$ cat src/rtl/btn_conditioner.sv
// Button front end: two-flop synchroniser, two-edge debounce, press/release/long/repeat strobes.
// Press is accepted DEBOUNCE_CYCLES+3 edges after btn_in rises; every output is registered.
module btn_conditioner #(
  parameter int unsigned DEBOUNCE_CYCLES = 500000,
  parameter int unsigned HOLD_CYCLES     = 50000000,
  parameter int unsigned REPEAT_CYCLES   = 10000000,
  parameter int unsigned CNT_W           = 26
) (
  input  logic clk,
  input  logic rst,
  input  logic btn_in,
  output logic level,
  output logic press_pulse,
  output logic release_pulse,
  output logic long_pulse,
  output logic repeat_pulse
);

  typedef enum logic [2:0] {
    ST_RELEASED,
    ST_PRESS_CHK,
    ST_PRESSED,
    ST_REPEAT,
    ST_RELEASE_CHK
  } state_t;

  localparam logic [CNT_W-1:0] DEB_LAST  = CNT_W'(DEBOUNCE_CYCLES - 1);
  localparam logic [CNT_W-1:0] HOLD_LAST = CNT_W'(HOLD_CYCLES - 1);
  localparam logic [CNT_W-1:0] REP_LAST  = CNT_W'(REPEAT_CYCLES - 1);

  logic             s1_q, s2_q;
  logic             btn_s;
  state_t           state_q, state_d;
  logic [CNT_W-1:0] dcnt_q, dcnt_d;
  logic [CNT_W-1:0] hcnt_q, hcnt_d;
  logic             held_q, held_d;
  logic             level_q, level_d;
  logic             press_q, press_d;
  logic             release_q, release_d;
  logic             long_q, long_d;
  logic             repeat_q, repeat_d;

  assign btn_s = s2_q;

  always_ff @(posedge clk) begin
    if (rst) begin
      s1_q      <= 1'b0;
      s2_q      <= 1'b0;
      state_q   <= ST_RELEASED;
      dcnt_q    <= '0;
      hcnt_q    <= '0;
      held_q    <= 1'b0;
      level_q   <= 1'b0;
      press_q   <= 1'b0;
      release_q <= 1'b0;
      long_q    <= 1'b0;
      repeat_q  <= 1'b0;
    end else begin
      s1_q      <= btn_in;
      s2_q      <= s1_q;
      state_q   <= state_d;
      dcnt_q    <= dcnt_d;
      hcnt_q    <= hcnt_d;
      held_q    <= held_d;
      level_q   <= level_d;
      press_q   <= press_d;
      release_q <= release_d;
      long_q    <= long_d;
      repeat_q  <= repeat_d;
    end
  end

  always_comb begin
    state_d   = state_q;
    dcnt_d    = dcnt_q;
    hcnt_d    = hcnt_q;
    held_d    = held_q;
    level_d   = level_q;
    press_d   = 1'b0;
    release_d = 1'b0;
    long_d    = 1'b0;
    repeat_d  = 1'b0;

    case (state_q)
      ST_RELEASED: begin
        level_d = 1'b0;
        if (btn_s) begin
          state_d = ST_PRESS_CHK;
          dcnt_d  = '0;
        end
      end

      ST_PRESS_CHK: begin
        if (!btn_s) begin
          state_d = ST_RELEASED;
        end else if (dcnt_q == DEB_LAST) begin
          state_d = ST_PRESSED;
          level_d = 1'b1;
          press_d = 1'b1;
          hcnt_d  = '0;
          held_d  = 1'b0;
        end else begin
          dcnt_d = dcnt_q + 1'b1;
        end
      end

      ST_PRESSED: begin
        if (!btn_s) begin
          state_d = ST_RELEASE_CHK;
          dcnt_d  = '0;
        end else if (hcnt_q == HOLD_LAST) begin
          state_d  = ST_REPEAT;
          long_d   = 1'b1;
          repeat_d = 1'b1;
          hcnt_d   = '0;
          held_d   = 1'b1;
        end else begin
          hcnt_d = hcnt_q + 1'b1;
        end
      end

      ST_REPEAT: begin
        if (!btn_s) begin
          state_d = ST_RELEASE_CHK;
          dcnt_d  = '0;
        end else if (hcnt_q == REP_LAST) begin
          repeat_d = 1'b1;
          hcnt_d   = '0;
        end else begin
          hcnt_d = hcnt_q + 1'b1;
        end
      end

      ST_RELEASE_CHK: begin
        // A bounce back to high resumes the hold timer where it stopped.
        if (btn_s) begin
          state_d = held_q ? ST_REPEAT : ST_PRESSED;
        end else if (dcnt_q == DEB_LAST) begin
          state_d   = ST_RELEASED;
          level_d   = 1'b0;
          release_d = 1'b1;
        end else begin
          dcnt_d = dcnt_q + 1'b1;
        end
      end

      default: begin
        state_d = ST_RELEASED;
        level_d = 1'b0;
      end
    endcase
  end

  assign level         = level_q;
  assign press_pulse   = press_q;
  assign release_pulse = release_q;
  assign long_pulse    = long_q;
  assign repeat_pulse  = repeat_q;

endmodule

$ cat config.mk
export PLATFORM = ihp-sg13g2
export DESIGN_NAME = btn_conditioner
export DESIGN_NICKNAME = d
export VERILOG_FILES = /design/src/rtl/btn_conditioner.sv
export SDC_FILE = /design/constraint.sdc
export NUM_CORES = 1
export LEC_CHECK = 0
export BUFFER_PORTS_ARGS = -buffer_cell sg13g2_buf_4
export CAP_MARGIN = 20
export CELL_PAD_IN_SITES_DETAIL_PLACEMENT = 0
export CELL_PAD_IN_SITES_GLOBAL_PLACEMENT = 1
export CORE_MARGIN = 20
export CORE_UTILIZATION = 50
export DETAILED_ROUTE_END_ITERATION = 10
export PLACE_DENSITY_LB_ADDON = 0.1
export SYNTH_ARGS = -nofsm -noshare
export SYNTH_HDL_FRONTEND = slang
export SYNTH_SLANG_ARGS = --single-unit
$ cat constraint.sdc
create_clock -name clk -period 1.6 [get_ports clk]
set_input_delay 0.08 -clock clk [delete_from_list [all_inputs] [get_ports clk]]
set_output_delay 0.08 -clock clk [all_outputs]
set_load 0.1 [all_outputs]
==> flow_metrics.tcl, run 1 <==
set metrics [dict create \
    hold_violations 0 \
    violations "fanout limit" \
    remaining_drc_errors 0 \
    nNetsFinal 582 \
    place_hpwl_mm 8.96 \
    initial_core_util_pct 52.3 \
    cp.required_ns 1.81 \
    final.setup.worst_slack_ns 0.0867 \
    syn_area_sq_mm 0.00701 \
    crit_fanout 8 \
    grt_usage_pct 6.66 \
    postRouteAntennaNets 0 \
    root_buffer "buf_4" \
    cts_tree "done" \
    min_period_ns 1.51 \
    drt_iter0_drc 188 \
    gp_congestion 0.459 \
    drt-pass1-iter-count 4 \
    regArea_sq_mm 0.00309 \
    drive_above_1_share_pct 8.48 \
    synthFlopType "dfrbpq_1" \
    hold_path_end "btn_s$_SDFF_PP0_" \
    wl_metal2_mm 6.68 \
    finalSetupTns_ns 0 \
    grt_start_max_net_pins 17 \
    setup_viol 0 \
    clock_sinks 63 \
    p_leak_nw 364 \
    rsz0062_at_grt "false" \
    synth.avg_cell_area_sq_um 15.2 \
    reg2regPathDepth 8 \
    ys_seq_area_share_pct 44.1 \
    ir_drop_uv 4070 \
    skew_ns 0.00373 \
    core_sq_mm 0.0134 \
    wl_mm 11.7 \
    antenna_found_initial 0 \
    r2r-end "state_q[0]$_SDFFE_PP0P_" \
    clockBufferDepth 2 \
    grt_pass1_wl_mm 18.8 \
    rows 30 \
    hold_class "flip-flop to flip-flop" \
    fill_cells 731 \
    wl_per_cell_um 20.3 \
    grt-ovfl-total 0 \
    fin_hold_ws_ns 0.262 \
    wl_metal3_mm 4.74 \
    finalCritPeriodShare_pct 94.6 \
    worst_pin_slew_ns 0.259 \
    cp-end-kind "flip-flop" \
    p_per_area_mw_per_mm2 420 \
    synth_warnings 1 \
    startpoint_type "flip-flop" \
    syn2layout_area_growth_pct 15.6 \
    synth_cell_types 36 \
    multi_input_area_sq_mm 0.00341 \
    r2r-start "dcnt_q[18]$_SDFFE_PP0P_" \
    dr_wl_metal4_um 276 \
    ios 8 \
    htree_num_levels 4 \
    die_area_sq_mm 0.0251 \
    outcome "finished, violations left" \
    dieWidth_um 158 \
    post_drt_via_cell_ratio 5.93 \
    power_w 0.00340 \
    die_y_um 158 \
    max_freq_mhz 661 \
    n_tap_cell 0 \
    vias 3430 \
    r2r_slack_ns 0.09 \
    path_clk_slew_ns 0.03 \
    numCtsBuffers 17 \
    syn_inst 462 \
    hold_start "s1_q$_SDFF_PP0_" \
    hold_depth 1 \
    crit_arrival_ns 1.73 \
    io_buffers 7 \
    drv_cap 0 \
    post-place-ws_ns 0.0276 \
    slew_headroom_pct 89.7 \
    antenna_cells 0 \
    slew_violations 0 \
    path_class "flip-flop to flip-flop" \
    drv_fanout 1 \
    clk_latency_ns 0.33 \
    ys_ff_latch 63 \
    grt_pass1_vias 3262 \
]
## state kept, by name, summed over array words and instances, names as in the netlist
register	flops
level	1
release_pulse	1
hcnt_q	26
long_pulse	1
press_pulse	1
held_q	1
state_q	3
s1_q	1
repeat_pulse	1
btn_s	1
dcnt_q	26
## cells in the mapped netlist (8+ instances only)
master,count,area (sq um)
a22oi_1,8,86.8
a21oi_1,42,381
nand2b_1,8,72.6
dfrbpq_1,63,3090
nand4_1,15,163
or3_1,17,216
and2_1,21,191
buf_2,8,72.6
inv_1,24,131
nor2b_1,15,136
nor4_1,9,98.0
or4_1,10,145
nand3_1,28,254
nor3_1,12,109
nand2_1,32,232
nor2_1,34,247
buf_1,15,109
o21ai_1,38,345
## cells by family after synthesis
kind of cell | synth area share [%]
multiplexers | 1.81
flip-flops | 44.1
XOR/XNOR | 1.04
AND/OR/NAND/NOR | 31.5
other | 0.104
AO/OA/AOI/OAI | 14.1
buffers and inverters | 7.38
## worst max-delay path, cell delays in order, from the launching register on
cell and delay, ns:
dfrbpq_1 0.20, nand3_1 0.13, or4_1 0.23, nor4_1 0.18
buf_4 0.16, buf_1 0.10, nor4_1 0.05, nor4_1 0.15
mux2_1 0.20
## layer usage
metal | GRT usage, % | vias to the layer above | share of wire [%]
Metal2 | 17.2 | 1517 | 57
Metal5 | 0 | - | 0.13
Metal1 | - | 1844 | -
Metal3 | 10.2 | 66 | 40
Metal4 | 0.0555 | 3 | 2.4
## cell type report
type | count | area share (%)
tie cells | 63 | 5.65
inverters | 24 | 1.61
repair buffers | 70 | 7.60
clock inverters | 1 | 0.0672
flip-flops and latches | 63 | 38.2
multi-input cells | 340 | 42.1
clock buffers | 17 | 4.84
## layout by cell type (no fill, tap or decap), drive strengths merged, types with 10 or more instances in the layout
cell type,count
dfrbpq,63
nor3,13
tiehi,63
nand4,15
and2,21
o21ai,38
nor4,12
nand2,32
inv,25
nand3,28
nor2b,15
a21oi,43
buf,85
or3,19
nor2,34
or4,10
## power breakdown
part           internal (W)  switching (W)  total (W)
Clock              0.000753       0.000441    0.00119
Combinational     0.0000202      0.0000529  0.0000732
Sequential          0.00213     0.00000144    0.00213
Total               0.00291       0.000495    0.00340
## how the worst max path moves through the flow
stage	cells after the start	slack (ns)	endpoint	from
5_1_grt	8	0.004	hcnt_q[12]$_SDFFE_PP0P_	dcnt_q[2]$_SDFFE_PP0P_
2_1_floorplan	9	0.14	dcnt_q[24]$_SDFFE_PP0P_	dcnt_q[6]$_SDFFE_PP0P_
3_5_place_dp	9	0.03	hcnt_q[13]$_SDFFE_PP0P_	dcnt_q[20]$_SDFFE_PP0P_
6_report	8	0.09	state_q[0]$_SDFFE_PP0P_	dcnt_q[18]$_SDFFE_PP0P_
4_1_cts	9	0.01	hcnt_q[13]$_SDFFE_PP0P_	dcnt_q[20]$_SDFFE_PP0P_
3_3_place_gp	8	0.01	hcnt_q[13]$_SDFFE_PP0P_	dcnt_q[2]$_SDFFE_PP0P_
## what timing repair did
action,CTS,global route
setup endpoints to repair,0,33
resized for setup,0,8
setup buffers,0,7
hold endpoints to repair,4,0
hold buffers,2,0
## per-stage QoR
stage | area (sq um) | cells | util (%)
global placement | 7590 | 551 | 56.7
floorplan | 7460 | 524 | -
finish | 8100 | 578 | 60.5
global route | 8100 | 578 | 60.5
detailed placement | 7590 | 551 | 56.7
CTS | 8020 | 571 | 59.9
Note: power is estimated with default switching activity, not from simulation.
==> inputs of run 2 (changes only) <==
Settings changed: PLACE_DENSITY from default to 0.88, PLACE_DENSITY_LB_ADDON 0.1 to default.
==> run 2 against run 1 <==
Net effect:
- the flow still finishes with violations (fanout limit)
- sequential share of layout area down 0.12 points
- critical path depth unchanged
- clock power about the same
- largest cell class unchanged
- sequential cell count unchanged
- via count up 2.6%
==> flow_metrics.tcl, run 2 (synthesized netlist as in run 1, its figures left out) <==
set metrics [dict create \
    cpMaxStageDelayCell "or4_1" \
    power_w 0.00340 \
    fin_hold_ws_ns 0.0277 \
    skew_ns 0.00705 \
    place_area_sq_mm 0.00761 \
    worst_pin_slew_ns 0.295 \
    rsz0062_at_grt "true" \
    slew_violations 0 \
    clkPwrFrac_pct 35.1 \
    wl_metal2_mm 6.94 \
    remaining_drc_errors 0 \
    path_clk_slew_ns 0.03 \
    p_comb_share_pct 2.2 \
    multi_input_area_sq_mm 0.00340 \
    max_stage_delay_ns 0.23 \
    ir_drop_uv 5320 \
    dp_cells 553 \
    die_area_sq_mm 0.0251 \
    syn2layout_area_growth_pct 16.0 \
    finalSetupTns_ns 0 \
    postRouteAntennaNets 0 \
    r2r_slack_ns 0.05 \
    regArea_sq_mm 0.00309 \
    vias 3518 \
    die_y_um 158 \
    dieWidth_um 158 \
    switching_share_pct 14.5 \
    dr_wl_metal4_um 406 \
    path_class "flip-flop to flip-flop" \
    cts_tree "done" \
    cp-end-kind "flip-flop" \
    hold_violations 0 \
    ios 8 \
    violations "fanout limit" \
    wl_mm 12.2 \
    grt-ovfl-total 0 \
    initial_core_util_pct 52.3 \
    wl_per_cell_um 21.0 \
    drv_cap 0 \
    grt_usage_pct 7.15 \
    fin_area_sq_mm 0.00812 \
    finalCritPeriodShare_pct 96.8 \
    nNetsFinal 584 \
    fill_cells 724 \
    setup_viol 0 \
    grt_start_max_net_pins 17 \
    post_drt_via_cell_ratio 6.07 \
    numCtsBuffers 17 \
    p_int_w 0.00291 \
    n_tap_cell 0 \
    outcome "finished, violations left" \
    cpMostUsedCell "nor4_1" \
    htree_num_levels 4 \
    io_buffers 7 \
    antenna_found_initial 0 \
    power_frac_seq_pct 62.8 \
    mostFrequentLayoutCell "tiehi" \
    drt_iter0_drc 282 \
    grt_pass1_wl_mm 20.4 \
    final_cell_mix "tiehi, dfrbpq_1, buf_1" \
    fin_cells 580 \
    drt-pass1-iter-count 4 \
    rows 30 \
    hold_class "primary input to flip-flop" \
    drv_fanout 1 \
    slew_headroom_pct 88.2 \
    core_sq_mm 0.0134 \
    startpoint_type "flip-flop" \
    clockBufferDepth 2 \
    crit_fanout 6 \
    gp_congestion 0.463 \
    place_hpwl_mm 9.37 \
    p_leak_nw 362 \
    max_freq_mhz 646 \
    root_buffer "buf_4" \
    crit_arrival_ns 1.77 \
    p_per_area_mw_per_mm2 419 \
    largestRegisters "dcnt_q x26, hcnt_q x26, state_q x3" \
    antenna_cells 0 \
    min_period_ns 1.55 \
    cp.required_ns 1.82 \
    grt_pass1_vias 3438 \
    clock_sinks 63 \
    cp_cell_sequence "nand3_1 -> or4_1 -> nor4_1 -> buf_2 -> buf_1 -> nor4_1 -> nor4_1 -> mux2_1" \
    wl_metal3_mm 4.82 \
    drive_above_1_share_pct 9.48 \
    p_switching_w 0.000494 \
    clk_latency_ns 0.33 \
]
## run 2: cell types whose count changed in the layout (fill, tap and decap cells not counted), moves of 2 or more
cell	delta
buf_2	+4
nor2b_1	-2
buf_1	-2
nor2b_2	+2
## run 2: metal layers
metal / GRT usage (%) / vias to the layer above / share of wire, %
Metal4: 0 / 2 / 3.3
Metal1: - / 1856 / -
Metal2: 19.2 / 1560 / 57
Metal3: 10.4 / 100 / 40
Metal5: 0 / - / 0.049
## run 2: through the flow
step | utilization [%] | setup slack [ns]
finish | 60.7 | 0.0515
global route | 60.7 | -0.00352
CTS | 59.9 | 0.0219
detailed placement | 56.9 | 0.0372
global placement | 56.9 | 0.0699
floorplan | - | 0.140
## run 2: path summary, 6_finish.rpt
check / startpoint / to / cells past startpoint
worst max-delay path: dcnt_q[16]$_SDFFE_PP0P_ / state_q[0]$_SDFFE_PP0P_ / 8
worst min-delay path: rst / state_q[1]$_SDFFE_PP0P_ / 3
worst max register to register: dcnt_q[16]$_SDFFE_PP0P_ / state_q[0]$_SDFFE_PP0P_ / 8
worst min register to register: s1_q$_SDFF_PP0_ / btn_s$_SDFF_PP0_ / 1
## run 2: final cells by class
| cell class | instances | area share [%] |
|---|---|---|
| multi-input cells | 340 | 41.9 |
| flip-flops and latches | 63 | 38.0 |
| repair buffers | 72 | 7.93 |
| tie cells | 63 | 5.63 |
| clock buffers | 17 | 4.82 |
| inverters | 24 | 1.61 |
| clock inverters | 1 | 0.0670 |
## run 2: power by group through the flow
| stage | sequential [W] | clock (W) | combinational (W) |
|---|---|---|---|
| 4_1_cts | 0.00213 | 0.00122 | 0.0000703 |
| 6_report | 0.00213 | 0.00119 | 0.0000733 |
| 5_1_grt | 0.00213 | 0.00129 | 0.0000841 |
| 3_3_place_gp | 0.00216 | 0 | 0.0000675 |
| 3_5_place_dp | 0.00216 | 0 | 0.0000688 |
| 2_1_floorplan | 0.00215 | 0 | 0.0000525 |
## run 2: worst max-delay path, delay by kind of cell (launching register included)
family,cells,cell delay (ns)
muxes,1,0.20
DFF,1,0.22
and+or+nand+nor,5,0.78
buffers and inverters,2,0.25
## run 2: repair_timing
action                                 in CTS  in global routing
setup buffers                               0                  8
hold buffers                                1                  0
setup endpoints to repair                   0                 35
endpoints found under the hold margin       1                  0
resized for setup                           0                 13
==> inputs of run 3 (changes only) <==
Settings changed: CORE_MARGIN 20 to 25.
==> run 3 against run 2 <==
Net effect:
- the run still ends with fanout limit unresolved
- sequential cell count is the same
- via count shrank 0.60%
- sequential power is essentially flat
- non-clock buffer count grew 8
==> flow_metrics.tcl, run 3 (synthesized netlist as in run 1, its figures left out) <==
set metrics [dict create \
    n_tap_cell 0 \
    mostFrequentLayoutCell "tiehi" \
    dieWidth_um 168 \
    hold_depth 1 \
    slew_headroom_pct 89.0 \
    syn2layout_area_growth_pct 18.6 \
    hold_violations 0 \
    rsz0062_at_grt "true" \
    wl_mm 12.5 \
    cts_tree "done" \
    rows 30 \
    max_freq_mhz 641 \
    drt_iter0_drc 169 \
    skew_ns 0.00933 \
    antenna_cells 0 \
    worst_pin_slew_ns 0.277 \
    clock_sinks 63 \
    gp_congestion 0.474 \
    largestRegisters "dcnt_q x26, hcnt_q x26, state_q x3" \
    nNetsFinal 592 \
    drive_above_1_share_pct 11.7 \
    clkPwrFrac_pct 35.0 \
    grt_start_max_net_pins 17 \
    initial_core_util_pct 52.5 \
    finalSetupTns_ns 0 \
    p_comb_share_pct 2.3 \
    power_w 0.00341 \
    crit_arrival_ns 1.78 \
    path_clk_slew_ns 0.03 \
    switching_share_pct 14.6 \
    dp_cells 548 \
    outcome "finished, violations left" \
    io_buffers 7 \
    clockBufferDepth 2 \
    wl_per_cell_um 21.3 \
    grt-ovfl-total 0 \
    p_switching_w 0.000498 \
    ios 8 \
    core_sq_mm 0.0133 \
    fin_cells 588 \
    utilization_pct 62.3 \
    path_class "flip-flop to flip-flop" \
    min_period_ns 1.56 \
    slew_violations 0 \
    ir_drop_uv 4730 \
    setup_viol 0 \
    grt_pass1_vias 3394 \
    grt_usage_pct 6.11 \
    drt-pass1-iter-count 4 \
    numCtsBuffers 17 \
    remaining_drc_errors 0 \
    p_int_w 0.00291 \
    final_cell_mix "tiehi, dfrbpq_1, buf_1" \
    cp.required_ns 1.82 \
    post_drt_via_cell_ratio 5.95 \
    postRouteAntennaNets 0 \
    cp-end-kind "flip-flop" \
    reg2regPathDepth 9 \
    startpoint_type "flip-flop" \
    root_buffer "buf_4" \
    violations "fanout limit" \
    die_area_sq_mm 0.0283 \
    clk_latency_ns 0.34 \
    finalCritPeriodShare_pct 97.4 \
    drv_cap 0 \
    grt_pass1_wl_mm 20.4 \
    power_frac_seq_pct 62.6 \
    vias 3497 \
    place_hpwl_mm 9.34 \
    p_per_area_mw_per_mm2 410 \
    antenna_found_initial 0 \
    crit_fanout 4 \
    die_y_um 168 \
    htree_num_levels 4 \
    hold_class "flip-flop to flip-flop" \
    drv_fanout 1 \
    p_leak_nw 343 \
]
## run 3: changes by cell type in the layout (fill, tap and decap cells not counted), sizes merged
cell / previous run / this run
dlygate4sd3: 1 / 2
buf: 88 / 95
## run 3: critical path, cell delays in order (launching register included)
cell and delay, ns:
dfrbpq_2 0.19, nor4_2 0.13, nand4_1 0.19, buf_1 0.13, nor4_2 0.15, buf_2 0.14, buf_2 0.11, nor4_1 0.05
nor4_1 0.15, mux2_1 0.20
## run 3: routing by layer
layer | vias to the layer above | wire length, um | track usage, %
Metal5 | - | 24 | 0
Metal2 | 1559 | 7210 | 16.4
Metal4 | 2 | 343 | 0.0948
Metal3 | 67 | 4950 | 8.81
Metal1 | 1869 | - | -
## run 3: cell type report
cell class,count,area (sq um)
timing repair buffer,80,749
clock inverter,1,5.44
fill,738,5030
clock buffer,17,392
tie,63,457
sequential,63,3100
multi-input combinational,340,3480
inverter,24,131
## run 3: final timing paths
path	start	endpoint	slack [ns]
setup / recovery	dcnt_q[20]$_SDFFE_PP0P_	state_q[0]$_SDFFE_PP0P_	0.04
hold reg to reg	s1_q$_SDFF_PP0_	btn_s$_SDFF_PP0_	0.26
setup reg to reg	dcnt_q[20]$_SDFFE_PP0P_	state_q[0]$_SDFFE_PP0P_	0.04
hold / removal	s1_q$_SDFF_PP0_	btn_s$_SDFF_PP0_	0.26
## run 3: stage by stage
stage	instance area (sq um)	setup slack [ns]	hold slack, ns
final	8310	0.0411	0.258
after global routing	8310	-0.0425	0.243
after CTS	8070	-0.00999	0.268
after detailed placement	7600	-0.0430	0.248
after global placement	7600	0.0234	0.234
after floorplan	7460	0.140	0.170
## run 3: what timing repair did
action                                 in CTS  in global routing
endpoints found under the hold margin       4                  0
resized for setup                           1                 26
setup buffers                               3                 17
hold buffers                                2                  0
gates cloned                                0                  0
pin swaps                                   2                  8
setup endpoints to repair                   8                 43
## run 3: power by group through the flow
| stage | logic [W] | registers, W | clock network [W] |
|---|---|---|---|
| 3_3_place_gp | 0.0000697 | 0.00216 | 0 |
| 3_5_place_dp | 0.0000708 | 0.00216 | 0 |
| 2_1_floorplan | 0.0000525 | 0.00215 | 0 |
| 5_1_grt | 0.0000902 | 0.00213 | 0.00130 |
| 6_report | 0.0000796 | 0.00214 | 0.00119 |
| 4_1_cts | 0.0000741 | 0.00213 | 0.00123 |
